<file path="src/rtl/sdram_port_arbiter_pkg.sv">
// Shared definitions for the three-port SDRAM burst-port arbiter: state encoding,
// requester indices and the default read burst length.
package sdram_port_arbiter_pkg;

    localparam int BURST_LEN_DEFAULT = 4;

    localparam logic [2:0] ST_IDLE    = 3'd0;
    localparam logic [2:0] ST_WAIT_RD = 3'd1;
    localparam logic [2:0] ST_BURST   = 3'd2;
    localparam logic [2:0] ST_WAIT_WR = 3'd3;
    localparam logic [2:0] ST_RELEASE = 3'd4;

    localparam logic [1:0] PORT_ICACHE = 2'd0;
    localparam logic [1:0] PORT_DCACHE = 2'd1;
    localparam logic [1:0] PORT_WRITE  = 2'd2;

    // Successor in the round-robin ring 0 -> 1 -> 2 -> 0.
    function automatic logic [1:0] next_port(input logic [1:0] p);
        case (p)
            PORT_ICACHE: return PORT_DCACHE;
            PORT_DCACHE: return PORT_WRITE;
            default:     return PORT_ICACHE;
        endcase
    endfunction

endpackage

</file>
<file path="src/rtl/sdram_port_arbiter_rr_pick3.sv">
// Combinational round-robin picker over three requesters; the search starts at ptr
// and walks ptr, ptr+1, ptr+2 (mod 3), returning the first asserted request.
module rr_pick3 (
    input  logic [2:0] req,
    input  logic [1:0] ptr,
    output logic       valid,
    output logic [1:0] idx
);

    logic [3:0] req_ext;
    logic [1:0] cand [3];
    logic [2:0] hit;

    assign req_ext = {1'b0, req};

    generate
        for (genvar gi = 0; gi < 3; gi++) begin : g_cand
            logic [2:0] sum;
            assign sum        = {1'b0, ptr} + 3'(gi);
            assign cand[gi]   = (sum >= 3'd3) ? 2'(sum - 3'd3) : sum[1:0];
            assign hit[gi]    = req_ext[cand[gi]];
        end
    endgenerate

    assign valid = |hit;
    assign idx   = hit[0] ? cand[0] : (hit[1] ? cand[1] : cand[2]);

endmodule

</file>
<file path="src/rtl/sdram_port_arbiter.sv">
// Non-preemptive round-robin arbiter sharing one SDRAM controller burst port between
// the I-cache, D-cache and uncached write path; grant is held for the whole transaction.
module sdram_port_arbiter
    import sdram_port_arbiter_pkg::*;
#(
    parameter int BURST_LEN = BURST_LEN_DEFAULT,
    parameter int ADDR_W    = 32
) (
    input  logic              clk,
    input  logic              reset,
    input  logic              p0_req,
    input  logic              p1_req,
    input  logic              p2_req,
    input  logic              p0_rw,
    input  logic              p1_rw,
    input  logic              p2_rw,
    input  logic [ADDR_W-1:0] p0_addr,
    input  logic [ADDR_W-1:0] p1_addr,
    input  logic [ADDR_W-1:0] p2_addr,
    input  logic [15:0]       p0_wdata,
    input  logic [15:0]       p1_wdata,
    input  logic [15:0]       p2_wdata,
    output logic              p0_fill,
    output logic              p1_fill,
    output logic              p2_fill,
    output logic              p0_ack,
    output logic              p1_ack,
    output logic              p2_ack,
    output logic [15:0]       rdata,
    output logic              sdram_req,
    output logic              sdram_rw,
    output logic [ADDR_W-1:0] sdram_addr,
    output logic [15:0]       sdram_wdata,
    input  logic              sdram_fill,
    input  logic              sdram_ack,
    input  logic [15:0]       sdram_rdata
);

    logic [2:0]        state_q, state_d;
    logic [2:0]        grant_q, grant_d;
    logic [1:0]        rr_ptr_q, rr_ptr_d;
    logic [3:0]        beat_q, beat_d;
    logic              sdram_req_q, sdram_req_d;
    logic              sdram_rw_q, sdram_rw_d;
    logic [ADDR_W-1:0] sdram_addr_q, sdram_addr_d;
    logic [15:0]       sdram_wdata_q, sdram_wdata_d;

    logic [2:0]        req_vec;
    logic              rw_arr    [4];
    logic [ADDR_W-1:0] addr_arr  [4];
    logic [15:0]       wdata_arr [4];
    logic              pick_valid;
    logic [1:0]        pick_idx;

    assign req_vec = {p2_req, p1_req, p0_req};

    // Entry 3 is never selected; it only keeps the 2-bit index in range.
    assign rw_arr[0]    = p0_rw;
    assign rw_arr[1]    = p1_rw;
    assign rw_arr[2]    = p2_rw;
    assign rw_arr[3]    = 1'b0;
    assign addr_arr[0]  = p0_addr;
    assign addr_arr[1]  = p1_addr;
    assign addr_arr[2]  = p2_addr;
    assign addr_arr[3]  = '0;
    assign wdata_arr[0] = p0_wdata;
    assign wdata_arr[1] = p1_wdata;
    assign wdata_arr[2] = p2_wdata;
    assign wdata_arr[3] = '0;

    rr_pick3 u_pick (
        .req   (req_vec),
        .ptr   (rr_ptr_q),
        .valid (pick_valid),
        .idx   (pick_idx)
    );

    always_comb begin
        state_d       = state_q;
        grant_d       = grant_q;
        rr_ptr_d      = rr_ptr_q;
        beat_d        = beat_q;
        sdram_req_d   = sdram_req_q;
        sdram_rw_d    = sdram_rw_q;
        sdram_addr_d  = sdram_addr_q;
        sdram_wdata_d = sdram_wdata_q;
        case (state_q)
            ST_IDLE: begin
                if (pick_valid) begin
                    sdram_req_d   = 1'b1;
                    sdram_rw_d    = rw_arr[pick_idx];
                    sdram_addr_d  = addr_arr[pick_idx];
                    sdram_wdata_d = wdata_arr[pick_idx];
                    grant_d       = 3'b001 << pick_idx;
                    rr_ptr_d      = next_port(pick_idx);
                    state_d       = rw_arr[pick_idx] ? ST_WAIT_RD : ST_WAIT_WR;
                end
            end
            ST_WAIT_RD: begin
                if (sdram_fill) begin
                    sdram_req_d = 1'b0;
                    if (BURST_LEN == 1) begin
                        grant_d = '0;
                        state_d = ST_RELEASE;
                    end else begin
                        beat_d  = 4'(BURST_LEN - 1);
                        state_d = ST_BURST;
                    end
                end
            end
            ST_BURST: begin
                // Counter holds the number of beats still to come, including this one.
                beat_d = beat_q - 4'd1;
                if (beat_q == 4'd1) begin
                    grant_d = '0;
                    state_d = ST_RELEASE;
                end
            end
            ST_WAIT_WR: begin
                if (sdram_ack) begin
                    sdram_req_d = 1'b0;
                    grant_d     = '0;
                    state_d     = ST_RELEASE;
                end
            end
            ST_RELEASE: begin
                grant_d = '0;
                state_d = ST_IDLE;
            end
            default: begin
                grant_d     = '0;
                sdram_req_d = 1'b0;
                state_d     = ST_IDLE;
            end
        endcase
    end

    always_ff @(posedge clk) begin
        if (reset) begin
            state_q       <= ST_IDLE;
            grant_q       <= '0;
            rr_ptr_q      <= PORT_ICACHE;
            beat_q        <= '0;
            sdram_req_q   <= 1'b0;
            sdram_rw_q    <= 1'b0;
            sdram_addr_q  <= '0;
            sdram_wdata_q <= '0;
        end else begin
            state_q       <= state_d;
            grant_q       <= grant_d;
            rr_ptr_q      <= rr_ptr_d;
            beat_q        <= beat_d;
            sdram_req_q   <= sdram_req_d;
            sdram_rw_q    <= sdram_rw_d;
            sdram_addr_q  <= sdram_addr_d;
            sdram_wdata_q <= sdram_wdata_d;
        end
    end

    // Strobes reach only the granted port and only in a state that expects them.
    logic       fill_en, ack_en;
    logic [2:0] fill_vec, ack_vec;

    assign fill_en = (state_q == ST_WAIT_RD) || (state_q == ST_BURST);
    assign ack_en  = (state_q == ST_WAIT_WR);

    generate
        for (genvar gi = 0; gi < 3; gi++) begin : g_route
            assign fill_vec[gi] = sdram_fill & fill_en & grant_q[gi];
            assign ack_vec[gi]  = sdram_ack & ack_en & grant_q[gi];
        end
    endgenerate

    assign p0_fill     = fill_vec[0];
    assign p1_fill     = fill_vec[1];
    assign p2_fill     = fill_vec[2];
    assign p0_ack      = ack_vec[0];
    assign p1_ack      = ack_vec[1];
    assign p2_ack      = ack_vec[2];
    assign rdata       = sdram_rdata;
    assign sdram_req   = sdram_req_q;
    assign sdram_rw    = sdram_rw_q;
    assign sdram_addr  = sdram_addr_q;
    assign sdram_wdata = sdram_wdata_q;

endmodule

</file>
<file path="config.mk">
export PLATFORM = asap7
export DESIGN_NAME = sdram_port_arbiter
export DESIGN_NICKNAME = d
export VERILOG_FILES = /design/src/rtl/sdram_port_arbiter_pkg.sv /design/src/rtl/sdram_port_arbiter_rr_pick3.sv /design/src/rtl/sdram_port_arbiter.sv
export SDC_FILE = /design/constraint.sdc
export NUM_CORES = 1
export LEC_CHECK = 0
export ABC_AREA = 1
export BUFFER_PORTS_ARGS = -buffer_cell BUFx2_ASAP7_75t_R
export CORE_MARGIN = 0.75
export CORE_UTILIZATION = 50
export CORNER = TC
export CTS_BUF_LIST = BUFx4_ASAP7_75t_R
export CTS_CLUSTER_SIZE = 28
export DETAILED_ROUTE_END_ITERATION = 10
export PLACE_DENSITY_LB_ADDON = 0.3
export SYNTH_ARGS = -nofsm -noshare
export SYNTH_HDL_FRONTEND = slang
export SYNTH_SLANG_ARGS = --single-unit
</file>
<file path="constraint.sdc">
# times in ps, capacitances in fF
create_clock -name clk -period 645 [get_ports clk]
set_clock_uncertainty 15 [all_clocks]
set_input_delay 64.5 -clock clk [delete_from_list [all_inputs] [get_ports clk]]
set_output_delay 64.5 -clock clk [all_outputs]
set_load 1 [all_outputs]
</file>
<file path="asap7_excerpts/config.mk">
# Excerpt of asap7/config.mk
# A value set with ?= is a default, which the design's own settings replace.
export DONT_USE_CELLS          = *x1p*_ASAP7* *xp*_ASAP7*
export DONT_USE_CELLS          += SDF* ICG*
export MIN_ROUTING_LAYER       ?= M2
export MIN_CLK_ROUTING_LAYER   ?= M4
export MAX_ROUTING_LAYER       ?= M7
</file>
<file path="asap7_excerpts/tech.lef">
# Excerpt of asap7/lef/asap7_tech_1x_201209.lef
LAYER M2
  TYPE ROUTING ;
  DIRECTION HORIZONTAL ;
  WIDTH 0.018 ;
  PITCH 0.045 0.036 ;
END M2
LAYER M3
  TYPE ROUTING ;
  DIRECTION VERTICAL ;
  PITCH 0.036 ;
  WIDTH 0.018 ;
END M3
LAYER M4
  TYPE ROUTING ;
  DIRECTION HORIZONTAL ;
  PITCH 0.048 ;
  WIDTH 0.024 ;
END M4
LAYER M5
  TYPE ROUTING ;
  DIRECTION VERTICAL ;
  PITCH 0.048 ;
  WIDTH 0.024 ;
END M5
LAYER M6
  TYPE ROUTING ;
  DIRECTION HORIZONTAL ;
  PITCH 0.064 ;
  WIDTH 0.032 ;
END M6
LAYER M7
  TYPE ROUTING ;
  DIRECTION VERTICAL ;
  PITCH 0.064 ;
  WIDTH 0.032 ;
  TYPE ROUTING ;
  DIRECTION VERTICAL ;
END M7
# Excerpt of asap7/lef/asap7sc7p5t_28_R_1x_220121a.lef
SITE asap7sc7p5t
  CLASS CORE ;
  SIZE 0.054 BY 0.270 ;
END asap7sc7p5t
</file>
<file path="asap7_excerpts/setRC.tcl">
# Excerpt of asap7/setRC.tcl
# Resistance in kohm and capacitance in fF, per um of wire. Final timing uses extracted values instead.
set_layer_rc -layer M2 -resistance 4.62311E-02 -capacitance 1.84542E-01
set_layer_rc -layer M3 -resistance 3.63251E-02 -capacitance 1.53955E-01
set_layer_rc -layer M4 -resistance 2.03083E-02 -capacitance 1.89434E-01
set_layer_rc -layer M5 -resistance 1.93005E-02 -capacitance 1.71593E-01
set_layer_rc -layer M6 -resistance 1.18619E-02 -capacitance 1.76146E-01
set_layer_rc -layer M7 -resistance 1.25311E-02 -capacitance 1.47030E-01
set_wire_rc -signal -resistance 3.23151E-02 -capacitance 1.73323E-01
set_wire_rc -clock -resistance 5.13971E-02 -capacitance 1.44549E-01
</file>
<file path="asap7_excerpts/cells.lib">
/* An excerpt, not the whole library; the values are those that the flow read. It holds, for a
   selection of cell families, the type with the most total area after synthesis of run 1. Some
   cells of the worst setup path after layout of run 1 are included. Delay tables are given for some
   arcs of that path. The other tables are samples, cut to their first index points. Units and
   nominal conditions, the same in each file, are given once. Everything else is left out. */
/* asap7/lib/NLDM/asap7sc7p5t_AO_RVT_TT_nldm_211120.lib.gz */
library (asap7sc7p5t_AO_RVT_TT_nldm_211120) {
  delay_model : table_lookup;
  capacitive_load_unit (1,ff);
  leakage_power_unit : "1pW";
  time_unit : "1ps";
  voltage_unit : "1V";
  nom_temperature : 25;
  nom_voltage : 0.7;
  operating_conditions (PVT_0P7V_25C) {
    process : 1;
    temperature : 25;
    voltage : 0.7;
  }
  cell (AOI21x1_ASAP7_75t_R) {
    area : 0.11664;
    leakage_power () {
      value : 126.959;
    }
    pin (Y) {
      direction : output;
      function : "(!A1 * !B) + (!A2 * !B)";
      max_capacitance : 23.04;
    }
    pin (A1) {
      direction : input;
      capacitance : 1.11252;
      rise_capacitance : 1.09883;
      fall_capacitance : 1.11252;
    }
    pin (A2) {
      direction : input;
      capacitance : 0.963289;
      rise_capacitance : 0.963289;
      fall_capacitance : 0.962465;
    }
    pin (B) {
      direction : input;
      capacitance : 1.13437;
      rise_capacitance : 1.13437;
      fall_capacitance : 1.1324;
    }
  }
}
/* asap7/lib/NLDM/asap7sc7p5t_OA_RVT_TT_nldm_211120.lib.gz */
library (asap7sc7p5t_OA_RVT_TT_nldm_211120) {
  power_lut_template (power_template_7x7_x1) {
    variable_1 : input_transition_time;
    variable_2 : total_output_net_capacitance;
  }
  cell (OA21x2_ASAP7_75t_R) {
    area : 0.10206;
    leakage_power () {
      value : 177.822;
    }
    pin (Y) {
      direction : output;
      function : "(A1 * B) + (A2 * B)";
      max_capacitance : 92.16;
      internal_power () {
        related_pin : "B";
        when : "(!A1 * A2)";
        rise_power (power_template_7x7_x1) {
          index_1 ("5, 10, 20");
          index_2 ("1.44, 2.88, 5.76");
          values ( \
            "0.171632, 0.179926, 0.188341", \
            "0.167973, 0.176017, 0.184647", \
            "0.163838, 0.167562, 0.176935" \
          );
        }
      }
    }
    pin (A1) {
      direction : input;
      capacitance : 0.554684;
      rise_capacitance : 0.547145;
      fall_capacitance : 0.554684;
    }
    pin (A2) {
      direction : input;
      capacitance : 0.584891;
      rise_capacitance : 0.583924;
      fall_capacitance : 0.584891;
    }
    pin (B) {
      direction : input;
      capacitance : 0.572654;
      rise_capacitance : 0.572654;
      fall_capacitance : 0.565111;
    }
  }
}
/* asap7/lib/NLDM/asap7sc7p5t_SEQ_RVT_TT_nldm_220123.lib */
library (asap7sc7p5t_SEQ_RVT_TT_nldm_220123) {
  lu_table_template (delay_template_7x7) {
    variable_1 : input_net_transition;
    variable_2 : total_output_net_capacitance;
  }
  power_lut_template (passive_power_template_7x1) {
    variable_1 : input_transition_time;
  }
  cell (DFFHQNx1_ASAP7_75t_R) {
    area : 0.2916;
    leakage_power () {
      value : 229.737;
    }
    pin (QN) {
      direction : output;
      function : "IQN";
      max_capacitance : 46.08;
      timing () {
        related_pin : "CLK";
        timing_sense : non_unate;
        timing_type : rising_edge;
        cell_fall (delay_template_7x7) {
          index_1 ("5, 10, 20, 40, 80, 160, 320");
          index_2 ("0.72, 1.44, 2.88, 5.76, 11.52, 23.04, 46.08");
          values ( \
            "45.3965, 50.6291, 58.9449, 71.3712, 92.0028, 130.155, 205.035", \
            "47.1353, 52.3665, 60.6831, 73.1098, 93.7363, 131.906, 206.78", \
            "50.4067, 55.6394, 63.9543, 76.3841, 97.0178, 135.181, 210.049", \
            "56.0443, 61.2689, 69.5821, 82.014, 102.663, 140.816, 215.688", \
            "63.7522, 69.0054, 77.3232, 89.7627, 110.403, 148.556, 223.446", \
            "74.2208, 79.4393, 87.7537, 100.194, 120.85, 159.017, 233.905", \
            "88.24, 93.4425, 101.744, 114.199, 134.848, 173.039, 247.907" \
          );
        }
      }
    }
    pin (CLK) {
      direction : input;
      capacitance : 0.474736;
      rise_capacitance : 0.474467;
      fall_capacitance : 0.474736;
      internal_power () {
        when : "(!D * !QN)";
        fall_power (passive_power_template_7x1) {
          index_1 ("5, 10");
          values ( \
            "0.573837, 0.570405" \
          );
        }
      }
    }
    pin (D) {
      direction : input;
      capacitance : 0.558822;
      rise_capacitance : 0.558822;
      fall_capacitance : 0.555706;
    }
    ff (IQN,IQNN) {
      clocked_on : "CLK";
      next_state : "!D";
    }
  }
}
/* asap7/lib/NLDM/asap7sc7p5t_SIMPLE_RVT_TT_nldm_211120.lib.gz */
library (asap7sc7p5t_SIMPLE_RVT_TT_nldm_211120) {
  lu_table_template (delay_template_7x7_x1) {
    variable_1 : input_net_transition;
    variable_2 : total_output_net_capacitance;
  }
  cell (NAND2x1_ASAP7_75t_R) {
    area : 0.08748;
    leakage_power () {
      value : 91.2355;
    }
    pin (Y) {
      direction : output;
      function : "(!A) + (!B)";
      max_capacitance : 46.08;
    }
    pin (A) {
      direction : input;
      capacitance : 0.990183;
      rise_capacitance : 0.990183;
      fall_capacitance : 0.953971;
    }
    pin (B) {
      direction : input;
      capacitance : 0.990331;
      rise_capacitance : 0.988843;
      fall_capacitance : 0.990331;
    }
  }
  cell (NOR2x1_ASAP7_75t_R) {
    area : 0.08748;
    pin (Y) {
      direction : output;
      function : "(!A * !B)";
      max_capacitance : 46.08;
      timing () {
        related_pin : "A";
        timing_sense : negative_unate;
        timing_type : combinational;
        cell_rise (delay_template_7x7_x1) {
          index_1 ("5, 10, 20, 40, 80, 160, 320");
          index_2 ("0.72, 1.44, 2.88, 5.76, 11.52, 23.04, 46.08");
          values ( \
            "9.49606, 12.3667, 18.0219, 29.2492, 51.6506, 96.4158, 185.878", \
            "11.0345, 13.9278, 19.6124, 30.8605, 53.2708, 98.0424, 187.542", \
            "13.4771, 16.6966, 22.4117, 33.688, 56.1423, 100.93, 190.424", \
            "16.7342, 20.6124, 27.3509, 39.1046, 61.6119, 106.296, 196.011", \
            "20.8504, 25.9927, 34.468, 48.3573, 72.3288, 116.989, 206.751", \
            "25.2769, 32.434, 43.7216, 61.7229, 90.5384, 138.6, 228.136", \
            "29.8446, 39.6717, 55.2448, 79.5158, 115.908, 174.668, 271.132" \
          );
        }
      }
    }
    pin (A) {
      direction : input;
      capacitance : 1.00136;
      rise_capacitance : 0.963743;
      fall_capacitance : 1.00136;
    }
    pin (B) {
      direction : input;
      capacitance : 1.01718;
      rise_capacitance : 1.01718;
      fall_capacitance : 1.01471;
    }
  }
}
</file>
After elaboration in Yosys (flattened, before gate mapping)
Cells that the tools add are included.

Muxes and demuxes: 37. Reduce and logical (&&, ||, !) cells: 11. Equality and inequality tests: 10. Add/subtract/negate cells: 6. Shifts and indexed selects: 1. Bitwise gates (word level): 11. Order comparisons: 7.

Operator list (number): 32-bit binary-select mux with 2-bit select (1); 32-bit 2-to-1 mux (2); 16-bit binary-select mux with 2-bit select (1); 16-bit 2-to-1 mux (2); 3-bit one-hot mux with 4 select lines (2); 3-bit 2-to-1 mux (7); 2-bit 2-to-1 mux (6); 4-bit AND reduction (3); 2-bit by 3-bit less-than comparator with 1-bit output (second input constant) (3); 1-bit AND (8); 1-bit binary-select mux with 2-bit select (4); 1-bit 2-to-1 mux (8); 2-bit != test (second input constant) (4); 4-bit one-hot mux with 2 select lines (1); 3-bit by 2-bit == test with 1-bit output (second input constant) (2); 3-bit by 2-bit greater-or-equal comparator with 1-bit output (second input constant) (2); 2-bit subtractor (second input constant) (3); 4-bit by 1-bit == test with 1-bit output (second input constant) (1); 4-bit 2-to-1 mux (1); 1-bit one-hot mux with 4 select lines (1); 2-bit one-hot mux with 2 select lines (1); 2-bit AND reduction (2); 4-bit by 1-bit subtractor with 4-bit output (second input constant) (1); 2-bit by 1-bit adder with 3-bit output (second input constant) (1); 15 further kinds (16).

Input port bits: 170. Output and inout port bits: 72. Bits in registers: 62.

Depth between registers and ports, before layout
Gate-level depths: netlist of run 1.

Depth in word-level cells: 14. Mapped depth: 12. Depth with buffers taken out: 10.

Modules after synthesis
Synthesis of run 1 repeated with hierarchy kept, for this count alone.

Cell total of the unflattened synthesis: 475. Area, all modules: 59.472 µm².

Modules (own cells, without submodules): sdram_port_arbiter (sequential area each 18.079 µm², area each 57.226 µm², times used 1, cells an instance 451); rr_pick3 (sequential area each 0.000 µm², area each 2.245 µm², times used 1, cells an instance 24).

Worst setup path before layout of run 1
OpenSTA, ideal clock, no wires.

Path kind: register to register. From: reg rr_ptr_q[0]. To: reg rr_ptr_q[0]. Path buffers: 1. Arrival: 272.7 ps. Stages on the path, launching flop included: 10. Library setup time: 18.0 ps. Setup slack: 339.2 ps. Period minus slack after synthesis: 305.8 ps. Cell sequence: DFFHQNx1 AND2x2 NOR2x1 INVx1 AOI21x1 INVx1 AOI21x1 BUFx3 AND3x1 OA21x2.

Word-level cells in the longest chain between the ends: 9.

RTL lines: from (decl) (line sdram_port_arbiter.sv:41) `logic [1:0] rr_ptr_q, rr_ptr_d;`; from (signal assigned) (line sdram_port_arbiter.sv:151) `rr_ptr_q <= rr_ptr_d;`; 2-bit by 1-bit adder with 3-bit output (line sdram_port_arbiter_rr_pick3.sv:19) `assign sum = {1'b0, ptr} + 3'(gi);`; 3-bit by 2-bit greater-or-equal comparator with 1-bit output or 2-bit subtractor (tied branches) (line sdram_port_arbiter_rr_pick3.sv:20) `assign cand[gi] = (sum >= 3'd3) ? 2'(sum - 3'd3) : sum[1:0];`; 2-bit 2-to-1 mux (line sdram_port_arbiter_rr_pick3.sv:20); 1-bit binary-select mux with 2-bit select (line sdram_port_arbiter_rr_pick3.sv:21) `assign hit[gi] = req_ext[cand[gi]];`; 1-bit 2-to-1 mux (not written as such) (line sdram_port_arbiter_rr_pick3.sv:21); 2-bit 2-to-1 mux (2 in series) (line sdram_port_arbiter_rr_pick3.sv:26) `assign idx = hit[0] ? cand[0] : (hit[1] ? cand[1] : cand[2]);`; 2-bit by 1-bit == test with 1-bit output or 2-bit logical NOT (tied branches) (line sdram_port_arbiter_pkg.sv:19) `case (p)`; 2-bit one-hot mux with 2 select lines (line sdram_port_arbiter_pkg.sv:19).

Parallel ways exist; a longest one is shown, timed or not. The select of a mux whose other input is x is not followed. A chain may end at the register's enable or synchronous reset.

Worst setup path in the final report of run 1
From: reg rr_ptr_q[0]. To: reg state_q[1].

Word-level cells in the longest chain between the ends: 14.

RTL lines: 2-bit by 1-bit adder with 3-bit output (line sdram_port_arbiter_rr_pick3.sv:19); 3-bit by 2-bit greater-or-equal comparator with 1-bit output or 2-bit subtractor (tied branches) (line sdram_port_arbiter_rr_pick3.sv:20); 2-bit 2-to-1 mux (line sdram_port_arbiter_rr_pick3.sv:20); 1-bit binary-select mux with 2-bit select (line sdram_port_arbiter_rr_pick3.sv:21); 1-bit 2-to-1 mux (not written as such) (line sdram_port_arbiter_rr_pick3.sv:21); 2-bit 2-to-1 mux (2 in series) (line sdram_port_arbiter_rr_pick3.sv:26); 2-bit NOT with 3-bit output (not written as such) (line sdram_port_arbiter.sv:96) `state_d = rw_arr[pick_idx] ? ST_WAIT_RD : ST_WAIT_WR;`; 1-bit binary-select mux with 2-bit select (line sdram_port_arbiter.sv:96); 1-bit 2-to-1 mux (not written as such) (2 in series) (line sdram_port_arbiter.sv:96); 2-bit 2-to-1 mux (line sdram_port_arbiter.sv:96); 3-bit 2-to-1 mux (line sdram_port_arbiter.sv:89) `if (pick_valid) begin`; 3-bit one-hot mux with 4 select lines (line sdram_port_arbiter.sv:87) `case (state_q)`; to (signal assigned) (line sdram_port_arbiter.sv:149) `state_q <= state_d;`; to (decl) (line sdram_port_arbiter.sv:39) `logic [2:0] state_q, state_d;`.

Parallel ways exist; a longest one is shown, timed or not. The select of a mux whose other input is x is not followed.

Cells and area after synthesis of run 1, for the excerpt's cell types
Cells by type: DFFHQNx1 (number 62, area 18.079 µm²); OA21x2 (number 103, area 10.512 µm²); NAND2x1 (number 107, area 9.360 µm²); AOI21x1 (number 57, area 6.648 µm²); NOR2x1 (number 14, area 1.225 µm²); other types (21) (number 221, area 16.155 µm²); total (number 564, area 61.980 µm²).

Worst setup path after layout of run 1, arc by arc
Loads are pin plus wire capacitance. Wire resistance can move a delay away from a plain table lookup.

Path kind: register to register. Clock arrival at the launching flip-flop: 61.3 ps.

Arcs: DFFHQNx1 (arc CLK to QN, edge in and out rise to fall, wire delay to the input 0.0 ps, slew at the input 21.3 ps, fanout 6, output load 6.11 fF, cell delay 77.9 ps, output arrival 139.2 ps); NOR2x1 (arc A to Y, edge in and out fall to rise, wire delay to the input 0.3 ps, slew at the input 56.9 ps, fanout 2, output load 2.39 fF, cell delay 27.7 ps, output arrival 167.1 ps); NOR2x1 (arc A to Y, edge in and out rise to fall, wire delay to the input 0.2 ps, slew at the input 33.9 ps, fanout 2, output load 1.82 fF, cell delay 21.7 ps, output arrival 189.1 ps); INVx1 (arc A to Y, edge in and out fall to rise, wire delay to the input 0.1 ps, slew at the input 22.8 ps, fanout 1, output load 1.23 fF, cell delay 14.9 ps, output arrival 204.1 ps); AOI21x1 (arc A2 to Y, edge in and out rise to fall, wire delay to the input 0.1 ps, slew at the input 17.0 ps, fanout 2, output load 2.03 fF, cell delay 14.4 ps, output arrival 218.6 ps); OAI21x1 (arc A1 to Y, edge in and out fall to rise, wire delay to the input 0.2 ps, slew at the input 22.6 ps, fanout 12, output load 12.46 fF, cell delay 59.9 ps, output arrival 278.7 ps); BUFx3 (arc A to Y, edge in and out rise to rise, wire delay to the input 1.0 ps, slew at the input 119.7 ps, fanout 24, output load 28.79 fF, cell delay 72.0 ps, output arrival 351.7 ps); AOI21x1 (arc A2 to Y, edge in and out rise to fall, wire delay to the input 4.8 ps, slew at the input 97.4 ps, fanout 1, output load 1.10 fF, cell delay 21.0 ps, output arrival 377.5 ps); AOI21x1 (arc A2 to Y, edge in and out fall to rise, wire delay to the input 0.1 ps, slew at the input 37.2 ps, fanout 2, output load 2.10 fF, cell delay 23.7 ps, output arrival 401.2 ps); NAND2x1 (arc B to Y, edge in and out rise to fall, wire delay to the input 0.1 ps, slew at the input 28.9 ps, fanout 1, output load 1.10 fF, cell delay 13.2 ps, output arrival 414.5 ps); AOI21x1 (arc A2 to Y, edge in and out fall to rise, wire delay to the input 0.1 ps, slew at the input 15.0 ps, fanout 1, output load 0.73 fF, cell delay 12.9 ps, output arrival 427.5 ps).

Arrival: 427.5 ps. Data required time: 681.1 ps. Setup slack: 253.6 ps.

==> out/results.txt, run 1 <==
The worst setup path is of the reg -> reg kind. At the end of the flow, the number of nets in the layout was 907. For this design the static power due to leakage is 64.2 nW. Global routing used 11.5% of the available tracks.

Share of cells above drive strength 1: 47.2%. Summing every instance area after synthesis gives 62.0 sq um. The final cell utilization of the core is 62.8%. The detailed router finished its first iteration with 72 violations.

The final critical delay including setup and external delays was 391 ps; the relative max-transition margin was 29.5%. In this run the tool buffered the top-level ports with 209 buffer cells. TritonCTS created 9 clock buffers. Leaving out fill and tap cells, the most frequent cell in the layout is BUFx2. The tools report the reported max-cap violation count as 0. In this run, synthesis produced a sequential element count of 62. The flow ran to the end, and the final reports show no timing, DRC or antenna violations.

The run gives 50.3% as the starting density of the core. The floorplan has 41 rows. The first global-routing pass estimated 2.42 mm of wire.

The critical path startpoint category is a register. The tools report the number of endpoints failing setup at the final stage as 0. Detailed placement finished with a half-perimeter wire length of 1.09 mm. Among all flip-flop cells after synthesis, the most frequent one is DFFHQNx1. In the routed layout, each cell is associated on average with a via count of 6.51. The run gives 3 as the H-tree depth reported by CTS. The final critical path takes up 60.7% of the cycle. The logs give 0 for the count of hold-fix buffers inserted at cts and 0 for the number of inserted diodes. For this run, design rule violations remaining after detail routing come to 0. Compared with the post-synthesis result, the final layout area differs by 24.8%. Across the VDD grid, the largest voltage drop is 6070 uV. The number of warnings printed during yosys synthesis was 1. In this run the worst path has a maximum fanout of 24.

The required arrival time at the worst endpoint was 681 ps; the fraction of registers with async set or reset after synthesis was 0%. The tools report the worst endpoint data arrival time as 428 ps. The antenna violation net count after detailed routing came out at 0. From bottom edge to top edge, the die measures 12.6 um. The number of nets handed over by synthesis was 734. The CTS clock-pin slew for the worst setup and hold paths came out at 21 ps.

The count of distinct cell types in the synthesized netlist was 26; the die extent in x was 12.6 um. For the number of setup buffers added after CTS, the log shows 0. The library cells used most frequently in the layout, excluding fill and tap cells, are 209 x BUFx2, 107 x NAND2x1, 103 x OA21x2, 77 x INVx1, 62 x DFFHQNx1.

The run gives 0 as the count of cells resized by post-cts repair. Detailed routing placed a total of 163 um of wire on M4. After routing, the total negative slack on setup checks comes to 0 ps. For this block, the routed nets add up to 1.46 mm of wire.

The tools report the number of hold-slack violations in the final timing report as 0. The logs give 0.532 for the final weighted congestion of routability-driven global placement and 2550 MHz for the fmax. The max-slew violation count was 0; the die area was 160 sq um. The per-instance average area after synthesis works out to 0.110 sq um.

In the final routing, the length of wire on M2 measures 488 um. The area of the core is 123 sq um. For the first-pass detailed-route iteration total, the log shows 3. The worst hold path belongs to the class in -> reg.

The tools report the clock root buffer as BUFx4. The number of filler instances in the final layout is 734. Clock tree synthesis found a total of 62 sinks.

At the later pin of the worst-skew pair, clock insertion delay measures 62 ps. STA classifies the critical path endpoint as a register. The number of global-route vias before repair is 5659, and the maximum number of pins on one net before global-route repair is 58.

Synthesis produced 564 cells. Setup repair after global routing left no endpoint under its margin. TritonCTS built the clock tree.

The detailed-route wire length per cell was 1.77 um; the I/O pin count was 242. The maximum root-to-sink buffer count is 2. The total overflow left after global routing is 0. The sequential-to-total area share from yosys stat is 29.2%. In this run the power density over the cells is 11500 nW/um^2. Detailed routing placed a total of 690 um of wire on M3. For this block, the via count after detailed routing is 5360. The worst-margin pin slew was 226 ps.
## kinds of logic (layout without fill, tap and decap cells)
kind of cell / count (synthesis) / count (layout) / synth area share [%]
XOR/XNOR: 2 / 2 / 0.518
buffers and inverters: 134 / 311 / 12.6
AND/OR/NAND/NOR: 145 / 145 / 21.0
flip-flops: 62 / 62 / 29.2
AO/OA/AOI/OAI: 221 / 221 / 36.8
## Yosys cell counts (5+ instances only)
library cell / instances / area share (%)
BUFx2: 43 / 5.1
DFFHQNx1: 62 / 29
BUFx3: 6 / 0.85
AND2x2: 7 / 0.99
OA21x2: 103 / 17
OAI21x1: 5 / 0.94
NAND2x1: 107 / 15
INVx1: 79 / 5.6
AND3x1: 8 / 1.1
AOI21x1: 57 / 11
AO21x1: 53 / 7.5
NOR2x1: 14 / 2.0
## sequential cells by signal (all words and copies together), names as in the netlist
signal / flops
rr_ptr_q: 2
sdram_addr: 32
state_q: 3
grant_q: 3
sdram_rw: 1
sdram_wdata: 16
beat_q: 4
sdram_req: 1
## worst max-delay path: stages, from the launching register on
cell and delay, ps:
DFFHQNx1 78, NOR2x1 28, NOR2x1 22, INVx1 15, AOI21x1 14, OAI21x1 60
BUFx3 72, AOI21x1 21, AOI21x1 24, NAND2x1 13, AOI21x1 13
## worst paths after layout
| check | from | endpoint | slack, ps | depth (start not counted) |
|---|---|---|---|---|
| setup reg to reg | rr_ptr_q[0] | state_q[1] | 254 | 10 |
| hold / removal | reset | sdram_req | 7 | 2 |
| setup / recovery | rr_ptr_q[0] | state_q[1] | 254 | 10 |
| hold reg to reg | sdram_req | sdram_req | 49 | 3 |
## layout make-up
cell class / instances / area (sq um) / share of cell area, %
Multi-Input combinational cell: 368 / 36.1 / 46.7
Timing Repair Buffer: 216 / 15.8 / 20.5
Tap cell: 82 / 2.39 / 3.09
Clock buffer: 10 / 1.02 / 1.32
Inverter: 80 / 3.54 / 4.58
Clock inverter: 5 / 0.350 / 0.452
Sequential cell: 62 / 18.1 / 23.4
## per-layer routing
layer / up-vias / GRT usage [%]
M7: - / 0
M6: 0 / 0
M3: 389 / 23.4
M1: 2149 / -
M2: 2652 / 22.2
M4: 168 / 4.61
M5: 2 / 6.35
## per-stage QoR
step	power, mW	instances	hold slack [ps]	cell area (sq um)	setup slack (ps)
2_1_floorplan	0.731	564	46.9	62.0	339
5_1_grt	0.934	823	4.19	77.3	235
3_3_place_gp	0.819	808	48.4	76.0	262
6_report	0.892	823	6.90	77.3	254
4_1_cts	0.896	823	4.74	77.3	251
3_5_place_dp	0.827	808	49.7	76.0	247
## power breakdown
| part | switching, mW | leakage, nW | internal (mW) |
|---|---|---|---|
| logic | 0.319 | 48.7 | 0.264 |
| clock network | 0.0418 | 1.55 | 0.0303 |
| registers | 0.0225 | 14.0 | 0.215 |
| total | 0.384 | 64.2 | 0.508 |
(Power assumes the default switching activity.)
==> run 2, diff against run 1 <==
--- a/config.mk
+++ b/config.mk
@@ -8,7 +8,7 @@
 export ABC_AREA = 1
 export BUFFER_PORTS_ARGS = -buffer_cell BUFx2_ASAP7_75t_R
 export CORE_MARGIN = 0.75
-export CORE_UTILIZATION = 50
+export CORE_UTILIZATION = 49
 export CORNER = TC
 export CTS_BUF_LIST = BUFx4_ASAP7_75t_R
 export CTS_CLUSTER_SIZE = 28
==> constraint.sdc (replaced) <==
# times in ps, capacitances in fF
create_clock -name clk -period 390 [get_ports clk]
set_clock_uncertainty 15 [all_clocks]
set_input_delay 39 -clock clk [delete_from_list [all_inputs] [get_ports clk]]
set_output_delay 39 -clock clk [all_outputs]
set_load 1 [all_outputs]
==> out/results.txt, run 2 (same netlist as run 1, synthesis figures left out) <==
The number of flip-flops in the largest register is 32. The first global-routing pass estimated 2.41 mm of wire. In this run the tool buffered the top-level ports with 209 buffer cells. For this configuration, the core starts out at a cell density of 49.8%.

Number of filler instances in the final layout: 688. After routing, the total negative slack on setup checks comes to 0 ps. Clock-pin slew was measured on the worst setup and hold paths at 19 ps.

Number of global-route vias before repair: 5666. The tools report the final routed DRC violation total as 0. The first detailed-routing pass ran for 2 iterations.

TritonCTS built the clock tree. The worst min-delay path category is in -> reg. Via count: 5641.

In this run the most critical hold path is launched from p2_rw. The height of the die was 12.7 um. The run gives 3 as the H-tree depth reported by CTS. The tree is rooted in a BUFx4. The die extent in x is 12.7 um, and the reported max-cap violation count is 0.

The signal on the critical path passes through NOR2x1 > OAI21x1 > NAND2x1 > AOI21x1 > BUFx6f > AOI21x1 > AOI21x1 > NAND2x1 > AOI21x1. For this block, wires on M2 add up to 528 um. The die area is 162 sq um.

Setup repair after global routing left no endpoint under its margin. The fmax is 2870 MHz, and the detailed placement HPWL is 1.12 mm. The top cell types in the final layout, fill and taps aside, are 247 x BUFx2, 107 x NAND2x1, 103 x OA21x2, 77 x INVx1, 62 x DFFHQNx1. The number of hold-slack violations in the final timing report is 0. The detail route stage leaves a number of antenna-violating nets equal to 0. The M3 wire length is 689 um, and the I/O pin count is 242. Data on the critical path arrives at its endpoint at 383 ps. The tree built by TritonCTS fans out to 62 sinks. Compared with the post-synthesis result, the final layout area differs by 30.2%.

The worst-margin pin slew is 139 ps, and the share of cells above drive strength 1 is 50.0%. The required arrival time at the worst endpoint is 424 ps. The highest fanout seen on the critical path works out to 51. The number of endpoints failing setup at the final stage is 0.

The logic depth of the worst register-to-register path came out at 9. The library cell used most frequently in the layout, excluding fill and tap cells, is BUFx2. The run gives 11.3% as the overall track demand over capacity in global routing. Count of cells along the worst hold path: 4.

The longest individual stage delay on the worst path works out to 79 ps. STA classifies the critical path startpoint as a register. The via density per instance was 6.53; the final weighted congestion of routability-driven global placement was 0.590. For the final routed wirelength across all metal layers, the log shows 1.51 mm. Area of the core: 124 sq um.

Hold timing on the final database bottoms out at a slack of 2.67 ps. For the leakage power, the log shows 67.8 nW. After detailed routing, the M4 layer carries 167 um of wire. The final critical delay including setup and external delays was 349 ps; the count of nets after finishing was 948.

After layout, the worst path uses 89.4% of the clock period. For the maximum root-to-sink buffer count, the log shows 2. The critical path is of the reg -> reg type.

Dividing total power by cell area gives a power density of 18400 nW/um^2. The worst setup path is captured at a register. Cell type with the highest occurrence count on the critical path: AOI21x1. The multi-input combinational cells in the finished layout cover a total of 36.1 sq um.

Counting the buffers created by CTS gives 9. The slowest stage of the critical path belongs to the cell DFFHQNx1. The sequential cells in the finished layout cover a total of 18.1 sq um.

For the final cell utilization of the core, the log shows 64.9%. The launch point of the worst reg-to-reg path is rr_ptr_q[0]. In this run the worst setup path begins at rr_ptr_q[0]. For the number of inserted diodes, the log shows 0.

The max-slew violation count was 0. After the first detailed-routing iteration, the DRC count stood at 57. The worst pin sits at a relative slew slack of 56.7%. The detailed-route wire length per cell works out to 1.75 um. The run finished with clean final reports. The maximum VDD drop is 8980 uV, and the maximum number of pins on one net before global-route repair is 55. The floorplan has 41 rows. For this run the aggregate overflow at the end of global routing stands at 0. The later pin in the worst-skew pair is clocked with a latency of 62 ps. Power after layout: 1.49 mW.
## run 2: cell count changes in the layout (fill, tap and decap cells not counted)
cell and delta:
BUFx4 +2, BUFx3 -2, BUFx6f +5, INVx4 -2, BUFx2 +38
## run 2: critical path: cells and delay by family, from the launching register on
family                 cells  cell delay, ps
AOI/OAI and AO/OA          5             110
buffers and inverters      1              41
DFF                        1              79
and+or+nand+nor            3              63
## run 2: final timing paths
path / end / slack [ps]
setup reg to reg: state_q[1] / 41
setup / recovery: state_q[1] / 41
hold / removal: sdram_rw / 3
hold reg to reg: sdram_req / 50
## run 2: power by group
group | total [mW] | internal, mW | leakage [nW] | switching [mW]
logic | 0.972 | 0.438 | 52.2 | 0.533
clock network | 0.123 | 0.0567 | 1.59 | 0.0665
registers | 0.393 | 0.355 | 14.0 | 0.0377
total | 1.49 | 0.850 | 67.8 | 0.638
## run 2: area by class of cell
| type | instances | area share [%] |
|---|---|---|
| Tap cell | 82 | 2.96 |
| Clock buffer | 12 | 1.52 |
| Clock inverter | 3 | 0.217 |
| Multi-Input combinational cell | 368 | 44.8 |
| Sequential cell | 62 | 22.4 |
| Inverter | 80 | 4.39 |
| Timing Repair Buffer | 257 | 23.8 |
## run 2: metal layers
metal	track usage [%]	up-vias	part of all wire (%)
M3	21.8	406	46
M4	4.37	168	11
M6	0.117	0	0.13
M5	5.82	8	8.0
M2	23.7	2828	35
M7	0	-	0
M1	-	2231	-
## run 2: repair_timing
action,CTS,global route
gates resized for setup,0,0
hold buffers,5,33
setup buffers,0,0
hold endpoints to repair,7,33
## run 2: stage by stage
step	cell area, sq um	instances	worst slack, ps
3_3_place_gp	76.5	811	53.9
4_1_cts	78.3	831	47.4
3_5_place_dp	76.5	811	47.1
6_report	80.7	864	41.3
2_1_floorplan	62.0	564	84.2
5_1_grt	80.7	864	23.8
==> run 3, diff against run 2 <==
--- a/config.mk
+++ b/config.mk
@@ -7,13 +7,16 @@
 export LEC_CHECK = 0
 export ABC_AREA = 1
 export BUFFER_PORTS_ARGS = -buffer_cell BUFx2_ASAP7_75t_R
+export CELL_PAD_IN_SITES_DETAIL_PLACEMENT = 1
+export CELL_PAD_IN_SITES_GLOBAL_PLACEMENT = 2
 export CORE_MARGIN = 0.75
-export CORE_UTILIZATION = 49
+export CORE_UTILIZATION = 27
 export CORNER = TC
 export CTS_BUF_LIST = BUFx4_ASAP7_75t_R
 export CTS_CLUSTER_SIZE = 28
 export DETAILED_ROUTE_END_ITERATION = 10
 export PLACE_DENSITY_LB_ADDON = 0.3
+export REMOVE_ABC_BUFFERS = 1
 export SYNTH_ARGS = -nofsm -noshare
 export SYNTH_HDL_FRONTEND = slang
 export SYNTH_SLANG_ARGS = --single-unit
==> out/results.txt, run 3 (same netlist as run 1, synthesis figures left out) <==
The run finished with clean final reports. Hold path startpoint: p0_wdata[10]. Footprint of the multi-input gates: 36.1 sq um. The number of non-filler instances in the completed layout was 921. The tools report the overall track demand over capacity in global routing as 7.99%. The worst hold path terminates at sdram_wdata[10]. The critical path is of the reg -> reg type. The die is 16.7 um tall.

The detailed router finished its first iteration with 75 violations. The tools report the number of hold-slack violations in the final timing report as 0. In the routed design, unresolved DRC markers number 0. The library cell used most frequently in the layout, excluding fill and tap cells, is BUFx2.

The wire length of the first global-routing pass is 2.90 mm, and the final critical delay including setup and external delays is 368 ps. Max-cap violations in this run came to 0. For this block, the via count after detailed routing is 5639. Setup repair after global routing left no endpoint under its margin. Of the total power, combinational logic draws 66.0%. In this run the critical register-to-register path is captured at sdram_addr[25].

The remaining global-route overflow was 0; the final weighted congestion of routability-driven global placement was 0.525. The tools report the total non-filler cell area in the finished layout as 83.9 sq um. Dividing total power by cell area gives a power density of 18300 nW/um^2. Leaving out fill and tap cells, the most frequent cells in the layout are 277 x BUFx2, 107 x NAND2x1, 103 x OA21x2, 77 x INVx1, 62 x DFFHQNx1. Leakage power: 70.4 nW. The CTS clock-pin slew for the worst setup and hold paths was 25 ps. After filler insertion, the fill cell instance count of the layout stands at 1527. The number of global-route vias before repair came out at 6144. The tools report the antenna violation net count after detailed routing as 0. Worst reg-to-reg setup slack: 22 ps. The clock net in this run drives a total of 62 sinks. The logic depth of the worst register-to-register path is 7, and the longest individual stage delay on the worst path is 80 ps. The clock root buffer is BUFx4.

Broken down by cell family, the worst path's largest delay share belongs to compound AO/OA/AOI/OAI gates. Port buffering added 209 buffers. The tools report the fmax as 2720 MHz. In the final layout, the share of cells above drive strength 1 is 51.8%. Number of buffers and inverters on the critical path: 1.

The worst-case IR drop observed on VDD is 6300 uV. Of the total power, the share spent switching nets is 43.3%. The logs give 404 ps for the worst endpoint data arrival time and 242 for the I/O pin count.

The total area of sequential cells was 18.1 sq um. The net switching power came out at 0.666 mW. The worst min-delay path category is in -> reg. At the pin with the least slew margin, the transition time is 199 ps. The run gives 837 as the placed cell count. The number of antenna diodes in the final layout is 0.

The cell with the biggest individual delay on the critical path was DFFHQNx1. TritonCTS built the clock tree. In this run the number of H-tree levels came out at 3. Traced cell by cell, the critical path runs through NOR2x1 > OAI21x1 > NAND2x1 > AOI21x1 > BUFx24 > AO21x1 > OA21x2. For the maximum root-to-sink buffer count, the log shows 2.

The starting density of the core is 27.6%, and the maximum number of pins on one net before global-route repair is 71. The critical path startpoint category was a register. The tools report the clock network latency to the later pin of the worst-skew pair as 63 ps. The floorplan has 55 rows. Internal power comes to 0.871 mW. The worst hold path passes through 4 cells. The endpoint kind of the worst setup timing path is a register.

The worst register-to-register path begins at rr_ptr_q[0]. In this run the worst path has a maximum fanout of 70. The run gives 25.5% as the power share of the sequential group.

Clock share of power: 8.5%. The die extent in x was 16.7 um; the via density per instance was 6.12. Data on the critical path is required at its endpoint by 426 ps. The pre-antenna-repair detailed-routing pass consisted of 3 iterations. Once the clock tree was built, the setup fixing pass inserted 0 buffers.

The max-slew violation count was 0; the detailed placement HPWL was 1.35 mm. The die area came out at 277 sq um. The core region is 225 sq um. The number of flip-flops in the largest register was 32. Measured against its own limit, the worst slew margin works out to 37.8%. The detailed-route wire length per cell was 1.96 um; the final clock period utilization by the worst path was 94.3%. The layout-stage area growth over the synthesis result was 35.4%; the number of endpoints failing setup at the final stage was 0. The logs give 976 for the count of nets after finishing and 1.80 mm for the final routed wirelength across all metal layers. The cell area reported after detailed placement is 77.5 sq um. For the total CTS buffers, the log shows 9.
[run 3: cell count changes in the layout (fill, tap and decap cells not counted), sizes merged]
cell  delta
BUF     +25
INV      +4
[run 3: power by group through the flow]
stage	clock network, mW	logic (mW)	registers (mW)
floorplan	0	0.852	0.398
global placement	0	0.995	0.401
detailed placement	0	1.00	0.402
CTS	0.134	1.02	0.393
global route	0.140	1.08	0.397
finish	0.131	1.01	0.392
[run 3: worst max path at each step]
stage | start | end | slack (ps) | depth (start not counted)
floorplan | rr_ptr_q[0] | state_q[1] | -241 | 8
global placement | rr_ptr_q[0] | state_q[1] | 59 | 11
detailed placement | rr_ptr_q[0] | state_q[1] | 52 | 11
CTS | state_q[2] | p0_fill | 39 | 6
global route | rr_ptr_q[0] | sdram_addr[9] | 22 | 7
finish | rr_ptr_q[0] | sdram_addr[25] | 22 | 7
[run 3: per-layer routing]
layer | global-route usage (%) | vias up | routed length [um]
M1 | - | 2288 | -
M2 | 16.6 | 2918 | 718
M4 | 4.44 | 139 | 180
M7 | 0 | - | 0
M5 | 2.73 | 16 | 94
M6 | 0.386 | 0 | 10
M3 | 15.2 | 278 | 797
[run 3: metrics by stage]
stage / util, % / TNS [ps] / power (mW) / hold slack [ps] / setup WS, ps
CTS: 36.9 / 0 / 1.54 / 0.0104 / 39.2
detailed placement: 34.5 / 0 / 1.40 / 49.0 / 51.7
global placement: 34.5 / 0 / 1.40 / 49.3 / 58.8
global route: 37.4 / 0 / 1.62 / 0.123 / 22.2
floorplan: - / -11204 / 1.25 / 18.7 / -241
finish: 37.4 / 0 / 1.54 / 3.94 / 22.3
[run 3: final cells by class]
type                       instances  share of cell area [%]
multi-input combinational        368                    43.0
timing repair buffer             285                    25.6
sequential                        62                    21.5
inverter                          80                    4.22
tap                              110                    3.82
clock buffer                       9                    1.09
clock inverter                     7                   0.712
[run 3: worst min-delay path, delay by kind of cell]
family	cells	cell delay, ps
and+or+nand+nor	1	12
buffers and inverters	1	16
AOI/OAI and AO/OA	2	33
[run 3: repair_timing]
item / in CTS / in global routing
hold buffers: 53 / 15
endpoints found under the hold margin: 54 / 11
resized for setup: 0 / 0
